Note: the PDK is modified. The flow below ran on ASAP7 with modified .lib files, in which the cells' delays, pin capacitances and power were randomly rescaled. The results are therefore not those of the original ASAP7. The other PDK files (.lef, .gds, wire RC) are unchanged.

--- src/rtl/tt_dsp_sample_framer.sv ---
// Byte-pair sample framer: synchronizes an external byte strobe, pairs bytes into 16-bit
// samples and buffers them in a first-word-fall-through FIFO for the DSP core.
module tt_dsp_sample_framer #(
  parameter int unsigned DEPTH     = 4,
  parameter bit          MSB_FIRST = 1'b0
) (
  input  logic                     clk,
  input  logic                     rst_n,
  input  logic                     ena,
  input  logic [7:0]               in_byte,
  input  logic                     in_strobe,
  output logic [15:0]              out_sample,
  output logic                     out_valid,
  input  logic                     out_ready,
  output logic                     overflow,
  output logic [$clog2(DEPTH):0]   fifo_level
);

  localparam int unsigned PtrW = $clog2(DEPTH);
  localparam int unsigned LvlW = PtrW + 1;

  typedef enum logic {
    StFirst,
    StSecond
  } phase_e;

  logic            sync_s1_q, sync_s2_q, sync_s3_q;
  phase_e          phase_q, phase_d;
  logic [7:0]      hold_q;
  logic [15:0]     mem_q [DEPTH];
  logic [PtrW-1:0] wr_ptr_q, rd_ptr_q;
  logic [LvlW-1:0] level_q, level_d;
  logic            overflow_q;

  logic            byte_evt;
  logic            push, pop, full, push_ok;
  logic [15:0]     sample_new;

  // Rising edge of the synchronized strobe; gated by ena so disabled bytes never reach the pairer.
  assign byte_evt   = sync_s2_q & ~sync_s3_q & ena;
  assign push       = byte_evt & (phase_q == StSecond);
  assign pop        = out_valid & out_ready;
  assign full       = (level_q == LvlW'(DEPTH));
  // A full FIFO still accepts a push when the head leaves on the same edge.
  assign push_ok    = push & (~full | pop);
  assign sample_new = MSB_FIRST ? {hold_q, in_byte} : {in_byte, hold_q};

  assign out_sample = mem_q[rd_ptr_q];
  assign out_valid  = (level_q != '0);
  assign overflow   = overflow_q;
  assign fifo_level = level_q;

  always_ff @(posedge clk or negedge rst_n) begin
    if (!rst_n) begin
      sync_s1_q <= 1'b0;
      sync_s2_q <= 1'b0;
      sync_s3_q <= 1'b0;
    end else begin
      sync_s1_q <= in_strobe;
      sync_s2_q <= sync_s1_q;
      sync_s3_q <= sync_s2_q;
    end
  end

  always_comb begin
    phase_d = phase_q;
    if (!ena) begin
      phase_d = StFirst;
    end else if (byte_evt) begin
      unique case (phase_q)
        StFirst:  phase_d = StSecond;
        StSecond: phase_d = StFirst;
        default:  phase_d = StFirst;
      endcase
    end
  end

  always_ff @(posedge clk or negedge rst_n) begin
    if (!rst_n) begin
      phase_q <= StFirst;
      hold_q  <= 8'h00;
    end else begin
      phase_q <= phase_d;
      if (byte_evt && (phase_q == StFirst)) begin
        hold_q <= in_byte;
      end
    end
  end

  always_comb begin
    level_d = level_q;
    if (push_ok && !pop) begin
      level_d = level_q + LvlW'(1);
    end else if (!push_ok && pop) begin
      level_d = level_q - LvlW'(1);
    end
  end

  always_ff @(posedge clk or negedge rst_n) begin
    if (!rst_n) begin
      for (int i = 0; i < int'(DEPTH); i++) begin
        mem_q[i] <= 16'h0000;
      end
      wr_ptr_q   <= '0;
      rd_ptr_q   <= '0;
      level_q    <= '0;
      overflow_q <= 1'b0;
    end else begin
      if (push_ok) begin
        mem_q[wr_ptr_q] <= sample_new;
        wr_ptr_q        <= wr_ptr_q + PtrW'(1);
      end
      if (pop) begin
        rd_ptr_q <= rd_ptr_q + PtrW'(1);
      end
      level_q <= level_d;
      if (push && full && !pop) begin
        overflow_q <= 1'b1;
      end
    end
  end

endmodule

--- config.mk ---
export PLATFORM = asap7
export DESIGN_NAME = tt_dsp_sample_framer
export DESIGN_NICKNAME = d
export VERILOG_FILES = /design/src/rtl/tt_dsp_sample_framer.sv
export SDC_FILE = /design/constraint.sdc
export NUM_CORES = 1
export LEC_CHECK = 0
export ABC_AREA = 1
export BC_NLDM_LIB_FILES = /design/modified/asap7sc7p5t_AO_RVT_FF_nldm_211120.lib /design/modified/asap7sc7p5t_INVBUF_RVT_FF_nldm_220122.lib /design/modified/asap7sc7p5t_OA_RVT_FF_nldm_211120.lib /design/modified/asap7sc7p5t_SIMPLE_RVT_FF_nldm_211120.lib /design/modified/asap7sc7p5t_SEQ_RVT_FF_nldm_220123.lib
export BUFFER_PORTS_ARGS = -buffer_cell BUFx2_ASAP7_75t_R
export CORE_MARGIN = 3
export CORE_UTILIZATION = 60
export CORNER = BC
export CTS_BUF_LIST = BUFx2_ASAP7_75t_R
export DETAILED_ROUTE_END_ITERATION = 10
export PLACE_DENSITY_LB_ADDON = 0.1
export SYNTH_ARGS = -nofsm -noshare
export SYNTH_HDL_FRONTEND = slang
export SYNTH_SLANG_ARGS = --single-unit
--- constraint.sdc ---
# times in ps, capacitances in fF
create_clock -name clk -period 330 [get_ports clk]
set_input_delay 49.5 -clock clk [delete_from_list [all_inputs] [get_ports clk]]
set_output_delay 49.5 -clock clk [all_outputs]
set_load 5 [all_outputs]
--- asap7_excerpts/config.mk ---
# Some lines of asap7/config.mk
# A value set with ?= is a default, which the design's own settings replace.
export DONT_USE_CELLS          = *x1p*_ASAP7* *xp*_ASAP7*
export DONT_USE_CELLS          += SDF* ICG*
export MIN_ROUTING_LAYER       ?= M2
export MIN_CLK_ROUTING_LAYER   ?= M4
export MAX_ROUTING_LAYER       ?= M7
--- asap7_excerpts/tech.lef ---
# Some lines of asap7/lef/asap7_tech_1x_201209.lef
LAYER M2
  TYPE ROUTING ;
  DIRECTION HORIZONTAL ;
  WIDTH 0.018 ;
  PITCH 0.045 0.036 ;
END M2
LAYER M3
  TYPE ROUTING ;
  DIRECTION VERTICAL ;
  PITCH 0.036 ;
  WIDTH 0.018 ;
END M3
LAYER M4
  TYPE ROUTING ;
  DIRECTION HORIZONTAL ;
  PITCH 0.048 ;
  WIDTH 0.024 ;
END M4
LAYER M5
  TYPE ROUTING ;
  DIRECTION VERTICAL ;
  PITCH 0.048 ;
  WIDTH 0.024 ;
END M5
LAYER M6
  TYPE ROUTING ;
  DIRECTION HORIZONTAL ;
  PITCH 0.064 ;
  WIDTH 0.032 ;
END M6
LAYER M7
  TYPE ROUTING ;
  DIRECTION VERTICAL ;
  PITCH 0.064 ;
  WIDTH 0.032 ;
  TYPE ROUTING ;
  DIRECTION VERTICAL ;
END M7
# Some lines of asap7/lef/asap7sc7p5t_28_R_1x_220121a.lef
SITE asap7sc7p5t
  CLASS CORE ;
  SIZE 0.054 BY 0.270 ;
END asap7sc7p5t
--- asap7_excerpts/setRC.tcl ---
# Some lines of asap7/setRC.tcl
# Resistance in kohm and capacitance in fF, per um of wire. Final timing uses extracted values instead.
set_layer_rc -layer M2 -resistance 4.62311E-02 -capacitance 1.84542E-01
set_layer_rc -layer M3 -resistance 3.63251E-02 -capacitance 1.53955E-01
set_layer_rc -layer M4 -resistance 2.03083E-02 -capacitance 1.89434E-01
set_layer_rc -layer M5 -resistance 1.93005E-02 -capacitance 1.71593E-01
set_layer_rc -layer M6 -resistance 1.18619E-02 -capacitance 1.76146E-01
set_layer_rc -layer M7 -resistance 1.25311E-02 -capacitance 1.47030E-01
set_wire_rc -signal -resistance 3.23151E-02 -capacitance 1.73323E-01
set_wire_rc -clock -resistance 5.13971E-02 -capacitance 1.44549E-01
--- asap7_excerpts/modified/cells.lib ---
/* Modified .lib (not the original ASAP7 values) */
/* An excerpt, not the whole library; the values are the modified ones that the flow read. Cells:
   for some kinds of gate, the type with the most total area after synthesis of the first run. It
   also covers part of the worst setup path after synthesis of the first run. Some of that path's
   arcs have their delay table, with only the index points near the path's slews and loads. Where
   several tables fit an arc's edges, the slowest sets its delay; tables that set no delay on this
   path are left out. The other tables are samples, cut to their first index points. All files have
   the units and conditions of the first. Other cells, attributes and tables are omitted. */
/* /design/modified/asap7sc7p5t_AO_RVT_FF_nldm_211120.lib (modified) */
library (asap7sc7p5t_AO_RVT_FF_nldm_211120) {
  delay_model : table_lookup;
  capacitive_load_unit (1,ff);
  leakage_power_unit : "1pW";
  time_unit : "1ps";
  voltage_unit : "1V";
  nom_voltage : 0.77;
  lu_table_template (delay_template_7x7_x1) {
    variable_1 : input_net_transition;
    variable_2 : total_output_net_capacitance;
  }
  power_lut_template (power_template_7x7_x1) {
    variable_1 : input_transition_time;
    variable_2 : total_output_net_capacitance;
  }
  cell (AO21x1_ASAP7_75t_R) {
    area : 0.08748;
    leakage_power () {
      value : 49.2091;
    }
    pin (Y) {
      direction : output;
      function : "(A1 * A2) + (B)";
      max_capacitance : 46.08;
      timing () {
        related_pin : "A1";
        timing_sense : positive_unate;
        timing_type : combinational;
        cell_rise (delay_template_7x7_x1) {
          index_1 ("5, 10");
          index_2 ("0.72, 1.44, 2.88");
          values ( \
            "20.3041, 24.0497, 30.7588", \
            "21.7498, 25.5016, 32.2017" \
          );
        }
      }
      internal_power () {
        related_pin : "B";
        when : "(!A1 * !A2)";
        rise_power (power_template_7x7_x1) {
          index_1 ("5, 10, 20");
          index_2 ("0.72, 1.44, 2.88");
          values ( \
            "0.0984048, 0.103034, 0.107049", \
            "0.0936798, 0.0974892, 0.101645", \
            "0.0909132, 0.0943663, 0.0987547" \
          );
        }
      }
    }
    pin (A1) {
      direction : input;
      capacitance : 0.74401;
    }
    pin (A2) {
      direction : input;
      capacitance : 0.761008;
    }
    pin (B) {
      direction : input;
      capacitance : 0.761356;
    }
  }
}
/* /design/modified/asap7sc7p5t_INVBUF_RVT_FF_nldm_220122.lib (modified) */
library (asap7sc7p5t_INVBUF_RVT_FF_nldm_211120) {
  lu_table_template (delay_template_7x7_x1) {
    variable_1 : input_net_transition;
    variable_2 : total_output_net_capacitance;
  }
  cell (BUFx4f_ASAP7_75t_R) {
    area : 0.11664;
    leakage_power () {
      value : 86.9785;
    }
    pin (Y) {
      direction : output;
      function : "A";
      max_capacitance : 184.32;
      timing () {
        related_pin : "A";
        timing_sense : positive_unate;
        timing_type : combinational;
        cell_rise (delay_template_7x7_x1) {
          index_1 ("5, 10, 20");
          index_2 ("2.88, 5.76");
          values ( \
            "11.8488, 14.0883", \
            "13.3208, 15.5242", \
            "15.853, 18.0624" \
          );
        }
      }
    }
    pin (A) {
      direction : input;
      capacitance : 1.28614;
    }
  }
  cell (INVx1_ASAP7_75t_R) {
    area : 0.04374;
    leakage_power () {
      value : 22.179;
    }
    pin (Y) {
      direction : output;
      function : "!A";
      max_capacitance : 46.08;
    }
    pin (A) {
      direction : input;
      capacitance : 0.827296;
    }
  }
  cell (INVx3_ASAP7_75t_R) {
    area : 0.0729;
    pin (Y) {
      direction : output;
      function : "!A";
      max_capacitance : 92.16;
      timing () {
        related_pin : "A";
        timing_sense : negative_unate;
        timing_type : combinational;
        cell_fall (delay_template_7x7_x1) {
          index_1 ("40, 80");
          index_2 ("5.76, 11.52");
          values ( \
            "22.7401, 33.2253", \
            "29.0443, 43.0654" \
          );
        }
      }
    }
    pin (A) {
      direction : input;
      capacitance : 2.37093;
    }
  }
}
/* /design/modified/asap7sc7p5t_OA_RVT_FF_nldm_211120.lib (modified) */
library (asap7sc7p5t_OA_RVT_FF_nldm_211120) {
  lu_table_template (delay_template_7x7_x1) {
    variable_1 : input_net_transition;
    variable_2 : total_output_net_capacitance;
  }
  cell (OA21x2_ASAP7_75t_R) {
    area : 0.10206;
    leakage_power () {
      value : 79.3233;
    }
    pin (Y) {
      direction : output;
      function : "(A1 * B) + (A2 * B)";
      max_capacitance : 92.16;
    }
    pin (A1) {
      direction : input;
      capacitance : 0.871883;
    }
    pin (A2) {
      direction : input;
      capacitance : 0.914371;
    }
    pin (B) {
      direction : input;
      capacitance : 0.897213;
    }
  }
  cell (OAI21x1_ASAP7_75t_R) {
    area : 0.11664;
    pin (Y) {
      direction : output;
      function : "(!A1 * !A2) + (!B)";
      max_capacitance : 46.08;
      timing () {
        related_pin : "A1";
        timing_sense : negative_unate;
        timing_type : combinational;
        cell_rise (delay_template_7x7_x1) {
          index_1 ("20, 40, 80");
          index_2 ("2.88, 5.76, 11.52");
          values ( \
            "16.1618, 22.8005, 35.8958", \
            "20.884, 28.6479, 41.8012", \
            "27.4559, 37.4292, 53.0778" \
          );
        }
      }
    }
    pin (A1) {
      direction : input;
      capacitance : 1.74729;
    }
    pin (A2) {
      direction : input;
      capacitance : 1.52128;
    }
    pin (B) {
      direction : input;
      capacitance : 1.94423;
    }
  }
}
/* /design/modified/asap7sc7p5t_SIMPLE_RVT_FF_nldm_211120.lib (modified) */
library (asap7sc7p5t_SIMPLE_RVT_FF_nldm_250407) {
  lu_table_template (delay_template_7x7) {
    variable_1 : input_net_transition;
    variable_2 : total_output_net_capacitance;
  }
  power_lut_template (power_template_7x7) {
    variable_1 : input_transition_time;
    variable_2 : total_output_net_capacitance;
  }
  cell (AND2x2_ASAP7_75t_R) {
    area : 0.08748;
    cell_leakage_power : 43.867;
    leakage_power () {
      value : 43.867;
    }
    pin (Y) {
      direction : output;
      function : "(A * B)";
      max_capacitance : 92.16;
      timing () {
        related_pin : "A";
        timing_sense : positive_unate;
        timing_type : combinational;
        cell_rise (delay_template_7x7) {
          index_1 ("10, 20, 40");
          index_2 ("1.44, 2.88, 5.76");
          values ( \
            "13.9181, 16.15, 19.9987", \
            "15.4723, 17.7161, 21.5762", \
            "17.7076, 19.9957, 23.9244" \
          );
        }
      }
    }
    pin (A) {
      direction : input;
      capacitance : 0.74084;
    }
    pin (B) {
      direction : input;
      capacitance : 0.755884;
    }
  }
  cell (FAx1_ASAP7_75t_R) {
    area : 0.20412;
    cell_leakage_power : 95.9838;
    leakage_power () {
      value : 95.9838;
    }
    pin (CON) {
      direction : output;
      function : "(!A * !B) + (!A * !CI) + (!B * !CI)";
      max_capacitance : 46.08;
      timing () {
        related_pin : "CI";
        timing_sense : negative_unate;
        timing_type : combinational;
        when : "(!A * B)";
        cell_rise (delay_template_7x7) {
          index_1 ("20, 40");
          index_2 ("1.44, 2.88");
          values ( \
            "28.2145, 38.0617", \
            "35.8202, 46.2531" \
          );
        }
      }
    }
    pin (SN) {
      direction : output;
      function : "(A * B * !CI) + (A * !B * CI) + (!A * B * CI) + (!A * !B * !CI)";
      max_capacitance : 46.08;
    }
    pin (A) {
      direction : input;
      capacitance : 2.26804;
    }
    pin (B) {
      direction : input;
      capacitance : 2.4886;
    }
    pin (CI) {
      direction : input;
      capacitance : 1.83293;
    }
  }
  cell (NAND2x1_ASAP7_75t_R) {
    area : 0.08748;
    cell_leakage_power : 41.623;
    leakage_power () {
      value : 41.623;
    }
    pin (Y) {
      direction : output;
      function : "(!A) + (!B)";
      max_capacitance : 46.08;
      timing () {
        related_pin : "A";
        timing_sense : negative_unate;
        timing_type : combinational;
        cell_rise (delay_template_7x7) {
          index_1 ("10, 20, 40");
          index_2 ("0.72, 1.44, 2.88");
          values ( \
            "8.64246, 10.4955, 14.1007", \
            "11.3108, 13.5156, 17.2629", \
            "15.1731, 18.0068, 22.8893" \
          );
        }
      }
      internal_power () {
        related_pin : "B";
        rise_power (power_template_7x7) {
          index_1 ("5, 10, 20");
          index_2 ("0.72, 1.44");
          values ( \
            "0.290071, 0.317141", \
            "0.264562, 0.288048", \
            "0.255544, 0.269594" \
          );
        }
      }
    }
    pin (A) {
      direction : input;
      capacitance : 1.0574;
    }
    pin (B) {
      direction : input;
      capacitance : 1.05894;
    }
  }
  cell (NOR2x1_ASAP7_75t_R) {
    area : 0.08748;
    cell_leakage_power : 21.5603;
    leakage_power () {
      value : 21.5603;
    }
    pin (Y) {
      direction : output;
      function : "(!A * !B)";
      max_capacitance : 46.08;
      timing () {
        related_pin : "A";
        timing_sense : negative_unate;
        timing_type : combinational;
        cell_rise (delay_template_7x7) {
          index_1 ("5, 10, 20");
          index_2 ("0.72, 1.44");
          values ( \
            "7.96274, 10.1797", \
            "9.39302, 11.6807", \
            "11.2357, 13.9633" \
          );
        }
      }
    }
    pin (A) {
      direction : input;
      capacitance : 1.37269;
    }
    pin (B) {
      direction : input;
      capacitance : 1.39128;
    }
  }
  cell (OR2x2_ASAP7_75t_R) {
    area : 0.08748;
    cell_leakage_power : 39.5156;
    leakage_power () {
      value : 39.5156;
    }
    pin (Y) {
      direction : output;
      function : "(A) + (B)";
      max_capacitance : 92.16;
      timing () {
        related_pin : "A";
        timing_sense : positive_unate;
        timing_type : combinational;
        cell_rise (delay_template_7x7) {
          index_1 ("5, 10");
          index_2 ("1.44, 2.88, 5.76");
          values ( \
            "16.5691, 19.3012, 24.1177", \
            "18.3795, 21.1046, 25.9299" \
          );
        }
      }
    }
    pin (A) {
      direction : input;
      capacitance : 0.671719;
    }
    pin (B) {
      direction : input;
      capacitance : 0.669289;
    }
  }
  cell (TIEHIx1_ASAP7_75t_R) {
    area : 0.04374;
    cell_leakage_power : 0.501611;
    leakage_power () {
      value : 0.501611;
    }
    pin (H) {
      direction : output;
      function : "1";
    }
  }
  cell (XOR2x2_ASAP7_75t_R) {
    area : 0.16038;
    cell_leakage_power : 113.558;
    leakage_power () {
      value : 113.558;
    }
    pin (Y) {
      direction : output;
      function : "(A * !B) + (!A * B)";
      max_capacitance : 92.16;
      timing () {
        related_pin : "A";
        timing_sense : non_unate;
        timing_type : combinational;
        cell_rise (delay_template_7x7) {
          index_1 ("5, 10, 20");
          index_2 ("1.44, 2.88, 5.76");
          values ( \
            "27.2262, 30.2733, 35.4604", \
            "28.9557, 32.0076, 37.1937", \
            "31.9635, 35.018, 40.2072" \
          );
        }
      }
    }
    pin (A) {
      direction : input;
      capacitance : 1.33441;
    }
    pin (B) {
      direction : input;
      capacitance : 1.44953;
    }
  }
}
/* /design/modified/asap7sc7p5t_SEQ_RVT_FF_nldm_220123.lib (modified) */
library (asap7sc7p5t_SEQ_RVT_FF_nldm_220123) {
  lu_table_template (delay_template_7x7) {
    variable_1 : input_net_transition;
    variable_2 : total_output_net_capacitance;
  }
  power_lut_template (passive_power_template_7x1) {
    variable_1 : input_transition_time;
  }
  cell (DFFASRHQNx1_ASAP7_75t_R) {
    area : 0.37908;
    leakage_power () {
      value : 137.283;
    }
    pin (QN) {
      direction : output;
      function : "IQN";
      max_capacitance : 46.08;
      timing () {
        related_pin : "CLK";
        timing_sense : non_unate;
        timing_type : rising_edge;
        cell_rise (delay_template_7x7) {
          index_1 ("5, 10, 20");
          index_2 ("5.76, 11.52");
          values ( \
            "78.9366, 102.149", \
            "81.0883, 104.353", \
            "84.9103, 108.167" \
          );
        }
      }
    }
    pin (CLK) {
      direction : input;
      capacitance : 0.664161;
      internal_power () {
        when : "(!D * !RESETN * !SETN * !QN)";
        rise_power (passive_power_template_7x1) {
          index_1 ("5, 10");
          values ( \
            "0.277635, 0.273618" \
          );
        }
      }
    }
    pin (D) {
      direction : input;
      capacitance : 0.822926;
    }
    pin (RESETN) {
      direction : input;
      capacitance : 1.05984;
    }
    pin (SETN) {
      direction : input;
      capacitance : 1.53709;
    }
    ff (IQN,IQNN) {
      clear : "!SETN";
      clocked_on : "CLK";
      next_state : "!D";
      preset : "!RESETN";
    }
  }
}
# results with the modified .lib
==> Yosys cells after proc, flatten, opt, wreduce, memory -nomap -nowiden <==
Index checks and enable logic that the tools add are counted.
{ "classes": {"addsub": 4, "n_lt_le_gt_ge": 3, "n_eq_ne": 2, "muxes": 11, "n_bitwise": 11, "n_reduce_logical": 10} }
{ "op_table": {"columns": ["op", "n"], "rows": [
  ["$bwmux W64", 1],
  ["$mux W16", 3],
  ["$bmux W16 S2", 1],
  ["$demux W16 S2", 1],
  ["$ge A3 B3 Y1 const B", 2],
  ["$logic_and A1 B1 Y1", 6],
  ["$mux W3", 2],
  ["$not A2 Y3", 2],
  ["$and A1 B1 Y1", 5],
  ["$add A2 B1 Y2 const B", 2],
  ["$add A3 B1 Y3 const B", 1],
  ["$eq A3 B3 Y1 const B", 1],
  ["$lt A3 B1 Y1 const B", 1],
  ["$not A1 Y1", 3],
  ["$reduce_bool A3 Y1", 1],
  ["$sub A3 B1 Y3 const B", 1],
  ["$logic_not A1 Y1", 2],
  ["$mux W1", 2],
  ["$ne A2 B1 Y1 const B", 1],
  ["$pmux W1 S2", 1],
  ["$reduce_bool A2 Y1", 1],
  ["$or A1 B1 Y1", 1]
]} }
{ "totals": {"register_bits": 84, "out_inout_bits": 21, "wordCells": 54} }

==> Logic depth before layout (Yosys ltp) <==
Gate-level depths: netlist of the first run.
{ "depth": {"ltp_word": 9, "ltp_mapped": 10} }

==> Worst setup path before layout of the first run <==
No wires, ideal clock.
{ "synth_path": {"path_kind": "register -> register", "start": "reg level_q[2], in the netlist fifo_level[2]", "end": "reg level_q[2], in the netlist fifo_level[2]", "arrival_ps": 263.5, "t_required_ps": 309.4, "slack_ps": 45.9, "path_stages_with_launch": 10, "path_buffers": 0, "synth_period_minus_slack_ps": 284.1, "path_cell_list": "DFFASRHQNx1 -> INVx3 -> OAI21x1 -> NAND3x1 -> FAx1 -> INVx1 -> NAND2x1 -> NAND2x1 -> NAND2x1 -> AND2x2"} }
{ "synth_via": {"elab_chain_len": 7, "word_cells_on_any_way": 15} }
{ "synth_rtl": {"columns": ["element", "line_no", "source"], "rows": [
  ["start: declaration", "32", "logic [LvlW-1:0] level_q, level_d;"],
  ["start signal: assignment", "116", "level_q <= level_d;"],
  ["$reduce_bool A3 Y1 / $eq A3 B3 Y1 (equally long branches)", "49, 43", null],
  ["$and A1 B1 Y1 / $not A1 Y1 (equally long branches)", "42, 45", null],
  ["$or A1 B1 Y1", "45", "assign push_ok = push & (~full | pop);"],
  ["$and A1 B1 Y1", "45", null],
  ["$logic_not A1 Y1", "94", "end else if (!push_ok && pop) begin"],
  ["$logic_and A1 B1 Y1", "94", null],
  ["$reduce_bool A2 Y1 (no line)", null, null]
]} }
Several ways; a longest one is shown, not always the timed one. The select of a mux whose other input is x is not followed.
A chain may end at the register's enable or synchronous reset.

==> Worst setup path after layout of the first run <==
{ "layout_path": {"start": "reg rd_ptr_q[1]", "end": "out out_sample[1]"} }
{ "layout_via": {"elab_chain_len": 4} }
{ "layout_rtl": {"columns": ["element", "line_no", "source"], "rows": [
  ["start: declaration", "31", "logic [PtrW-1:0] wr_ptr_q, rd_ptr_q;"],
  ["start signal: assignment", "114", "rd_ptr_q <= rd_ptr_q + PtrW'(1);"],
  ["$not A2 Y3 (implied by the code)", "48", "assign out_sample = mem_q[rd_ptr_q];"],
  ["$bmux W16 S2", "48", null],
  ["$mux W16 (implied by the code) (2 in series)", "48", null],
  ["end: declaration", "12", "output logic [15:0] out_sample,"]
]} }
No other way between the ends. The select of a mux whose other input is x is not followed.

==> Cells and area after synthesis of the first run, for the excerpt's cell types <==
{ "synth_cells_by_type": {"columns": ["lib_cell", "n", "area_um2"], "rows": [
  ["DFFASRHQNx1", 84, 31.843],
  ["NAND2x1", 88, 7.698],
  ["AO21x1", 74, 6.474],
  ["OA21x2", 49, 5.001],
  ["OAI21x1", 20, 2.333],
  ["INVx1", 42, 1.837],
  ["NOR2x1", 12, 1.050],
  ["BUFx4f", 6, 0.700],
  ["XOR2x2", 4, 0.642],
  ["FAx1", 1, 0.204],
  ["AND2x2", 2, 0.175],
  ["OR2x2", 1, 0.087],
  ["INVx3", 1, 0.073],
  ["TIEHIx1", 1, 0.044],
  ["other types (11)", 32, 3.660],
  ["all cells", 417, 61.819]
]} }

==> Worst setup path after synthesis of the first run, arc by arc <==
No wires, ideal clock.
{ "synth_path_start": {"path_kind": "register -> register", "launch_clk_at_ps": 0.0} }
{ "synth_path_arcs": {"columns": ["lib_cell", "pins", "edges", "in_slew_ps", "load_fF", "cell_delay_ps", "t_out_ps"], "rows": [
  ["DFFASRHQNx1", "CLK -> QN", "rise -> rise", 0.0, 5.81, 77.0, 77.0],
  ["INVx3", "A -> Y", "rise -> fall", 62.2, 8.04, 31.2, 108.2],
  ["OAI21x1", "A1 -> Y", "fall -> rise", 39.9, 6.38, 30.0, 138.2],
  ["NAND3x1", "B -> Y", "rise -> fall", 42.4, 3.92, 17.6, 155.8],
  ["FAx1", "CI -> CON", "fall -> rise", 24.8, 2.77, 39.3, 195.1],
  ["INVx1", "A -> Y", "rise -> fall", 75.0, 1.02, 20.4, 215.5],
  ["NAND2x1", "A -> Y", "fall -> rise", 28.2, 2.45, 18.3, 233.8],
  ["NAND2x1", "B -> Y", "rise -> fall", 21.9, 1.06, 8.1, 241.9],
  ["NAND2x1", "B -> Y", "fall -> rise", 10.5, 0.74, 7.3, 249.3],
  ["AND2x2", "A -> Y", "rise -> rise", 18.3, 0.82, 14.2, 263.5]
]} }
{ "synth_path_end": {"arrival_ps": 263.5, "t_required_ps": 309.4, "slack_ps": 45.9} }

# results with the modified .lib
==> results of run 1 <==
==> synthesized netlist by cell type, types with 2 or more instances <==
cell type | n | area, um2
BUFx6f | 4 | 0.583
INVx1 | 42 | 1.84
BUFx4f | 6 | 0.700
DFFASRHQNx1 | 84 | 31.8
NAND2x1 | 88 | 7.70
NOR2x1 | 12 | 1.05
AND2x2 | 2 | 0.175
BUFx3 | 6 | 0.525
NAND3x1 | 2 | 0.321
OAI21x1 | 20 | 2.33
INVx4 | 2 | 0.175
AO21x1 | 74 | 6.47
OA21x2 | 49 | 5.00
XOR2x2 | 4 | 0.642
NAND2x2 | 5 | 0.729
BUFx2 | 8 | 0.583
==> where the power goes <==
group | switching (W) | internal (W)
logic | 0.000461 | 0.000368
registers | 0.0000961 | 0.000405
clock network | 0.000170 | 0.0000707
==> sequential cells by signal, summed over array words and instances (netlist names) <==
name,flops
mem_q,64
rd_ptr_q,2
hold_q,8
wr_ptr_q,2
sync_s1_q,1
sync_s3_q,1
sync_s2_q,1
overflow,1
fifo_level,3
phase_q,1
==> path summary, 6_finish.rpt <==
check,slack [ps],from,to,cells after the start
max,8,rd_ptr_q[1],out_sample[1],5
min,3,rst_n,mem_q[6],2
max reg2reg,45,fifo_level[2],fifo_level[2],9
min reg2reg,49,sync_s1_q,sync_s2_q,1
max in group asynchronous,228,rst_n,mem_q[20],3
min in group clk,6,in_byte[2],mem_q[10],2
==> kinds of logic after synthesis <==
| kind of cell | synth area share, % |
|---|---|
| AO/OA/AOI/OAI | 22.3 |
| AND/OR/NAND/NOR | 17.4 |
| flip-flops | 51.5 |
| buffers and inverters | 7.33 |
| XOR/XNOR | 1.04 |
| adder cells (fa/ha/maj) | 0.330 |
| other | 0.0708 |
==> per-stage QoR <==
stage	hold slack [ps]	std cells	setup slack (ps)
floorplan	25.7	500	45.9
global route	0.800	608	0.0230
global placement	46.7	587	55.5
detailed placement	46.8	587	50.7
CTS	5.15	606	5.94
finish	3.38	608	8.07
==> critical path, stage by stage, from the launching register on <==
cell	delay [ps]
DFFASRHQNx1	73
BUFx5	34
AO21x1	41
AO21x1	31
NAND2x1	11
BUFx2	19
==> what timing repair did <==
action | 4_1_cts | 5_1_grt
hold buffers | 3 | 0
hold endpoints to repair | 23 | 0
endpoints found under the setup margin | 0 | 13
setup buffers | 0 | 2
gates resized for setup | 0 | 5
==> layout make-up <==
type / count / area [um2]
Clock buffer: 10 / 0.729
Clock inverter: 6 / 0.496
Fill cell: 570 / 28.3
Inverter: 46 / 2.14
Multi-Input combinational cell: 262 / 25.4
Sequential cell: 84 / 31.8
Tap cell: 72 / 2.10
Tie cell: 84 / 3.67
Timing Repair Buffer: 44 / 3.44
==> per-layer routing <==
layer / vias to the layer above / share of wire, %
M6: 0 / 0
M7: - / 0
M2: 2235 / 37
M4: 29 / 11
M3: 234 / 50
M1: 1472 / -
M5: 0 / 1.9
==> impl_metrics.toml, run 1 <==
[status]
outcome = "finished clean"

[timing]
finalSetupViolations = 0
rsz0062_at_grt = "no"
slew_viol_final = 0
fmax_mhz = 3110
relSlewSlack_pct = 47.2
final.setup.tns_ps = 0
skew_ps = 6.61
fin_crit_sh_pct = 97.6
worstMarginPinSlew_ps = 169
finalHoldViolations = 0
period_minus_slack_ps = 322

[placement]
hpwl_um = 739
gp_congestion = 0.536
port_buffers = 33
dpl_cell_area_um2 = 68.1

[floorplanning]
die_area_um2 = 261
start_util_pct = 63.0
die_w_um = 16.2
core_um2 = 98.2
row_count = 36
die_h_um = 16.2
ioPinCount = 34

[cells_and_area]
fin_area_um2 = 69.8
diodes = 0
final_nets = 545
final_util_pct = 71.1
synthToLayoutAreaGrowth_pct = 12.9
final_cell_mix = "NAND2x1, DFFASRHQNx1, TIEHIx1, AO21x1, OA21x2"
drive_gt1_share_pct = 23.9
final_common_cell = "NAND2x1"

[routing]
wl_m4_um = 129
drt-m2-wl_um = 414
ant_nets = 0
wl_per_cell_um = 1.86
routed_wirelength_um = 1130
drc_errors = 0
wl_m3_um = 567
drt-pass1-iter-count = 4
vias = 3970
drt_iter0_markers = 58
viasPerCell = 6.53

[clock_tree]
clk_pin_slew_worst_paths_ps = 37
clk_path_buf_depth = 2
cts_buffers = 9
cts_max_level = 3
cts_tree = "built"
cts-root-buf = "BUFx2"
clk_latency_ps = 52
cts_sinks = 84

[critical_path]
crit_arrival_ps = 272
crit_fanout = 32
crit_path_end_kind = "output pin"
crit_type = "flop to output pin"
required_ps = 281
critPathLaunchType = "flop"

[power]
p_leak_nw = 21.5
p_per_area_nw_per_um2 = 22500
irDropWorstVdd_mv = 8.65
p_total_w = 0.00157

[global_routing]
grt_use_m4_pct = 2.11
grt_max_degree = 34
grt_pass1_wl_um = 1850
busiest_layer = "M2"
gr-total-overflow = 0
use_m2_pct = 11.9
track_usage_pct = 5.32
grt_pass1_vias = 3771
grt_use_m3_pct = 10.6

[yosys]
seq_area_frac_synth_pct = 51.5
synthFlopType = "DFFASRHQNx1"
synth_seq_cells = 84
synthArstFlopShare_pct = 100
netlist_instances = 417
ys_types = 25
yosysWarnings = 1
syn_area_um2 = 61.8
syn-mean-instance-area_um2 = 0.148

[hold_path]
worstHoldPathType = "primary input to async pin"

[flow_run]
maxCapViolations = 0
No activity file was read; power rests on OpenSTA's default activity.
==> inputs of run 2 (changes only) <==
PLACE_DENSITY_LB_ADDON = 0.2   (was 0.1)
REMOVE_ABC_BUFFERS = 1   (was unset)
# results with the modified .lib
==> run 2 against run 1 <==
  * Non-clock buffer count shrank 1
  * Core utilization decreased by 0.27 points
  * Global-route usage down 0.19 points
  * Combinational power shrank 1%
  * Flip-flop and latch count stayed put
  * First-iteration DRC count increased by 41%
  * Clock power decreased by 8.3%
  * Count of clock-buffer cells in the layout fell by 1
  * Design area is 0.38% lower
  * Clock skew is 0.96 ps lower
==> impl_metrics.toml, run 2 (synthesis gave the netlist of run 1 again) <==
[cells_and_area]
drive_gt1_share_pct = 23.5
final_nets = 544
final_cell_mix = "NAND2x1, DFFASRHQNx1, TIEHIx1, AO21x1, OA21x2"
diodes = 0
synthToLayoutAreaGrowth_pct = 12.5
regArea_um2 = 31.8
fin_area_um2 = 69.6
fillers = 517
regMostFlops = "mem_q"
final_util_pct = 70.9
multi_input_area_um2 = 25.4
final_common_cell = "NAND2x1"
largest_register_ffs = 64

[power]
irDropWorstVdd_mv = 8.39
p_per_area_nw_per_um2 = 22100
p_leak_nw = 21.4

[flow_run]
maxCapViolations = 0

[critical_path]
crit_arrival_ps = 272
reg2regPathDepth = 9
critPathLaunchType = "flop"
r2r-start = "fifo_level[2]"
crit_path_end_kind = "output pin"
r2r-end = "fifo_level[2]"
required_ps = 281
r2r_setup_slack_ps = 48
crit_fanout = 32
crit_type = "flop to output pin"

[clock_tree]
cts-root-buf = "BUFx2"
cts_buffers = 9
clk_path_buf_depth = 2
cts_max_level = 3
cts_tree = "built"
cts_sinks = 84
clk_pin_slew_worst_paths_ps = 35
clk_latency_ps = 50

[timing]
finalSetupViolations = 0
skew_ps = 5.65
slew_viol_final = 0
relSlewSlack_pct = 52.9
worstMarginPinSlew_ps = 151
period_minus_slack_ps = 321
whs_ps = 3.47
rsz0062_at_grt = "no"
fin_crit_sh_pct = 97.4
finalHoldViolations = 0
fmax_mhz = 3110

[placement]
hpwl_um = 703
port_buffers = 33
gp_congestion = 0.522
dpl_cell_area_um2 = 68.1

[floorplanning]
die_area_um2 = 261
die_h_um = 16.2
ioPinCount = 34
die_w_um = 16.2
start_util_pct = 63.0
core_um2 = 98.2
row_count = 36

[routing]
drt-pass1-iter-count = 2
wl_per_cell_um = 1.78
routed_wirelength_um = 1080
vias = 3896
ant_nets = 0
drt-m2-wl_um = 404
viasPerCell = 6.44
wl_m3_um = 516
wl_m4_um = 120
drt_iter0_markers = 82
drc_errors = 0
top_layer = "M5"

[global_routing]
grt_max_degree = 33
grt_pass1_wl_um = 1790
gr-total-overflow = 0
track_usage_pct = 5.14
grt_pass1_vias = 3653

[status]
outcome = "finished clean"

[hold_path]
worstHoldPathType = "primary input to async pin"
## run 2: power by group
group | switching (W) | internal [W]
clock | 0.000160 | 0.0000619
sequential | 0.0000956 | 0.000405
combinational | 0.000456 | 0.000361
## run 2: through the flow
step	instances	worst slack, ps	total power (W)	setup TNS, ps
after floorplan	476	-110	0.00114	-1783
after global placement	587	56.4	0.00132	0
after detailed placement	587	50.2	0.00132	0
after CTS	604	8.53	0.00154	0
after global routing	605	0.777	0.00160	0
final	605	8.74	0.00154	0
## run 2: worst max-delay path by stage
stage                     slack (ps)              to          start
after global placement            56   fifo_level[2]  fifo_level[2]
after floorplan                 -110   out_sample[0]    rd_ptr_q[1]
final                              9  out_sample[12]    rd_ptr_q[1]
after global routing             0.8   out_sample[7]    rd_ptr_q[1]
after CTS                          9   out_sample[1]    rd_ptr_q[1]
after detailed placement          50   fifo_level[2]  fifo_level[2]
## run 2: repair_timing
action,4_1_cts,5_1_grt
endpoints found under the setup margin,0,4
hold endpoints to repair,20,0
hold buffers,3,0
setup buffers,0,1
gates resized for setup,0,1
## run 2: metal layers
metal  up-vias  track usage, %
M4          25            2.05
M6           0               0
M7           -               0
M1        1468               -
M5           0            1.48
M2        2170            11.5
M3         233            9.98
## run 2: critical path: stages, from the launching register on
cell	delay [ps]
DFFASRHQNx1	72
BUFx4	43
AO21x1	40
AO21x1	31
NAND2x1	11
BUFx2	19
## run 2: final cells by class
cell class	instances	share of cell area [%]
well taps	72	3.02
flip-flops and latches	84	45.8
clock buffers	9	0.943
tie cells	84	5.28
multi-input cells	262	36.5
repair buffers	43	4.84
inverters	46	3.08
clock inverters	5	0.545
==> inputs of run 3 (changes only) <==
HOLD_SLACK_MARGIN = 12.0   (was unset)
# results with the modified .lib
==> run 3 against run 2 <==
  * Cell count rose by 2.0%
  * Global-route usage rose by 0.070 points
  * Fmax barely moved
  * Flip-flop and latch count did not move
  * Core utilization rose by 0.89 points
  * Critical path depth did not move
  * Combinational power rose by 0.6%
==> impl_metrics.toml, run 3 (synthesis gave the netlist of run 1 again) <==
[routing]
wl_m3_um = 527
wl_m4_um = 124
drc_errors = 0
drt-pass1-iter-count = 3
drt-m2-wl_um = 407
top_layer = "M5"
vias = 3946
drt_iter0_markers = 67
ant_nets = 0
wl_per_cell_um = 1.77
routed_wirelength_um = 1090
viasPerCell = 6.40

[power]
irDropWorstVdd_mv = 7.89
power_switching_share_pct = 46.2
clockPowerShare_pct = 14.3
power.switching_w = 0.000714
p_leak_nw = 21.6
combPwrFrac_pct = 53.2
p_per_area_nw_per_um2 = 21900
p_int_w = 0.000831
seq_power_share_pct = 32.4

[cells_and_area]
final_nets = 556
diodes = 0
regMostFlops = "mem_q"
synthToLayoutAreaGrowth_pct = 13.9
multi_input_area_um2 = 25.4
drive_gt1_share_pct = 25.1
fin_area_um2 = 70.4
fillers = 513
largest_register_ffs = 64
final_common_cell = "NAND2x1"
regArea_um2 = 31.8
final_cell_mix = "NAND2x1, DFFASRHQNx1, TIEHIx1, AO21x1, BUFx2"

[critical_path]
crit_path_end_kind = "output pin"
crit_arrival_ps = 272
crit_fanout = 32
slowest_delay_ps = 72
critPathLaunchType = "flop"
r2r_setup_slack_ps = 48
r2r-end = "fifo_level[2]"
critPathLaunch = "rd_ptr_q[1]"
reg2regPathDepth = 9
path_cells = "BUFx4 -> AO21x1 -> AO21x1 -> NAND2x1 -> BUFx2"
worstSetupEndpoint = "out_sample[12]"
required_ps = 281
crit_top_cell = "AO21x1"
crit_type = "flop to output pin"
r2r-start = "fifo_level[2]"
slowest_stage = "DFFASRHQNx1"

[floorplanning]
row_count = 36
die_area_um2 = 261
start_util_pct = 63.0
die_h_um = 16.2
die_w_um = 16.2
core_um2 = 98.2
ioPinCount = 34

[timing]
slew_viol_final = 0
worstMarginPinSlew_ps = 150
fin_crit_sh_pct = 97.4
rsz0062_at_grt = "no"
period_minus_slack_ps = 321
skew_ps = 5.90
finalHoldViolations = 0
finalSetupViolations = 0
relSlewSlack_pct = 53.0
whs_ps = 17.5
final.setup.tns_ps = 0
fmax_mhz = 3110

[placement]
port_buffers = 33
gp_congestion = 0.522
dpl_cell_area_um2 = 68.1
hpwl_um = 703

[global_routing]
gr-total-overflow = 0
grt_pass1_vias = 3710
track_usage_pct = 5.21
grt_max_degree = 33
grt_pass1_wl_um = 1820

[clock_tree]
clk_latency_ps = 51
cts_max_level = 3
cts_buffers = 9
cts-root-buf = "BUFx2"
cts_tree = "built"
clk_pin_slew_worst_paths_ps = 32
cts_sinks = 84
clk_path_buf_depth = 2

[status]
outcome = "finished clean"

[hold_path]
worstHoldPathType = "primary input to async pin"

[flow_run]
maxCapViolations = 0
## run 3: cell types whose count changed in the layout (fill, tap and decap cells not counted), sizes merged
cell  before  now
BUF       52   64
## run 3: final cells by class
type / instances / area share [%]
flip-flops and latches: 84 / 45.2
multi-input cells: 262 / 36.1
repair buffers: 55 / 6.02
tie cells: 84 / 5.22
inverters: 46 / 3.04
well taps: 72 / 2.98
clock buffers: 9 / 0.931
clock inverters: 5 / 0.538
## run 3: power by group through the flow
stage          clock network [W]  registers, W  logic, W
6_report                0.000222      0.000501  0.000822
5_1_grt                 0.000235      0.000507  0.000860
4_1_cts                 0.000224      0.000501  0.000820
3_5_place_dp                   0      0.000510  0.000812
3_3_place_gp                   0      0.000509  0.000807
2_1_floorplan                  0      0.000536  0.000605
## run 3: metal layers
metal	track usage [%]	vias to the layer above
M3	10.2	237
M2	11.7	2192
M7	0	-
M4	2.07	25
M6	0	0
M5	1.37	0
M1	-	1492
## run 3: worst min path at each step
stage               startpoint            end  slack (ps)  depth (start not counted)
floorplan                rst_n  fifo_level[0]          26                          0
global placement     in_strobe      sync_s1_q          47                          1
detailed placement   in_strobe      sync_s1_q          47                          1
CTS                      rst_n      mem_q[57]          15                          4
global route             rst_n      mem_q[57]          15                          4
finish                   rst_n      mem_q[57]          18                          4
## run 3: critical path, delay by kind of cell, from the launching register on
| kind | cells | cell delay [ps] |
|---|---|---|
| simple gates | 1 | 11 |
| flops | 1 | 72 |
| buf+inv | 2 | 62 |
| compound gates | 2 | 72 |
## run 3: what timing repair did
action | 4_1_cts | 5_1_grt
resized for setup | 0 | 1
endpoints found under the setup margin | 0 | 4
hold buffers | 15 | 0
setup buffers | 0 | 1
endpoints found under the hold margin | 48 | 0
## run 3: through the flow
stage / power, W / util, % / worst slack, ps / cells
finish: 0.00154 / 71.8 / 8.54 / 617
global route: 0.00160 / 71.8 / 0.777 / 617
CTS: 0.00155 / 71.6 / 8.53 / 616
detailed placement: 0.00132 / 69.4 / 50.2 / 587
global placement: 0.00132 / 69.4 / 56.4 / 587
floorplan: 0.00114 / - / -110 / 476
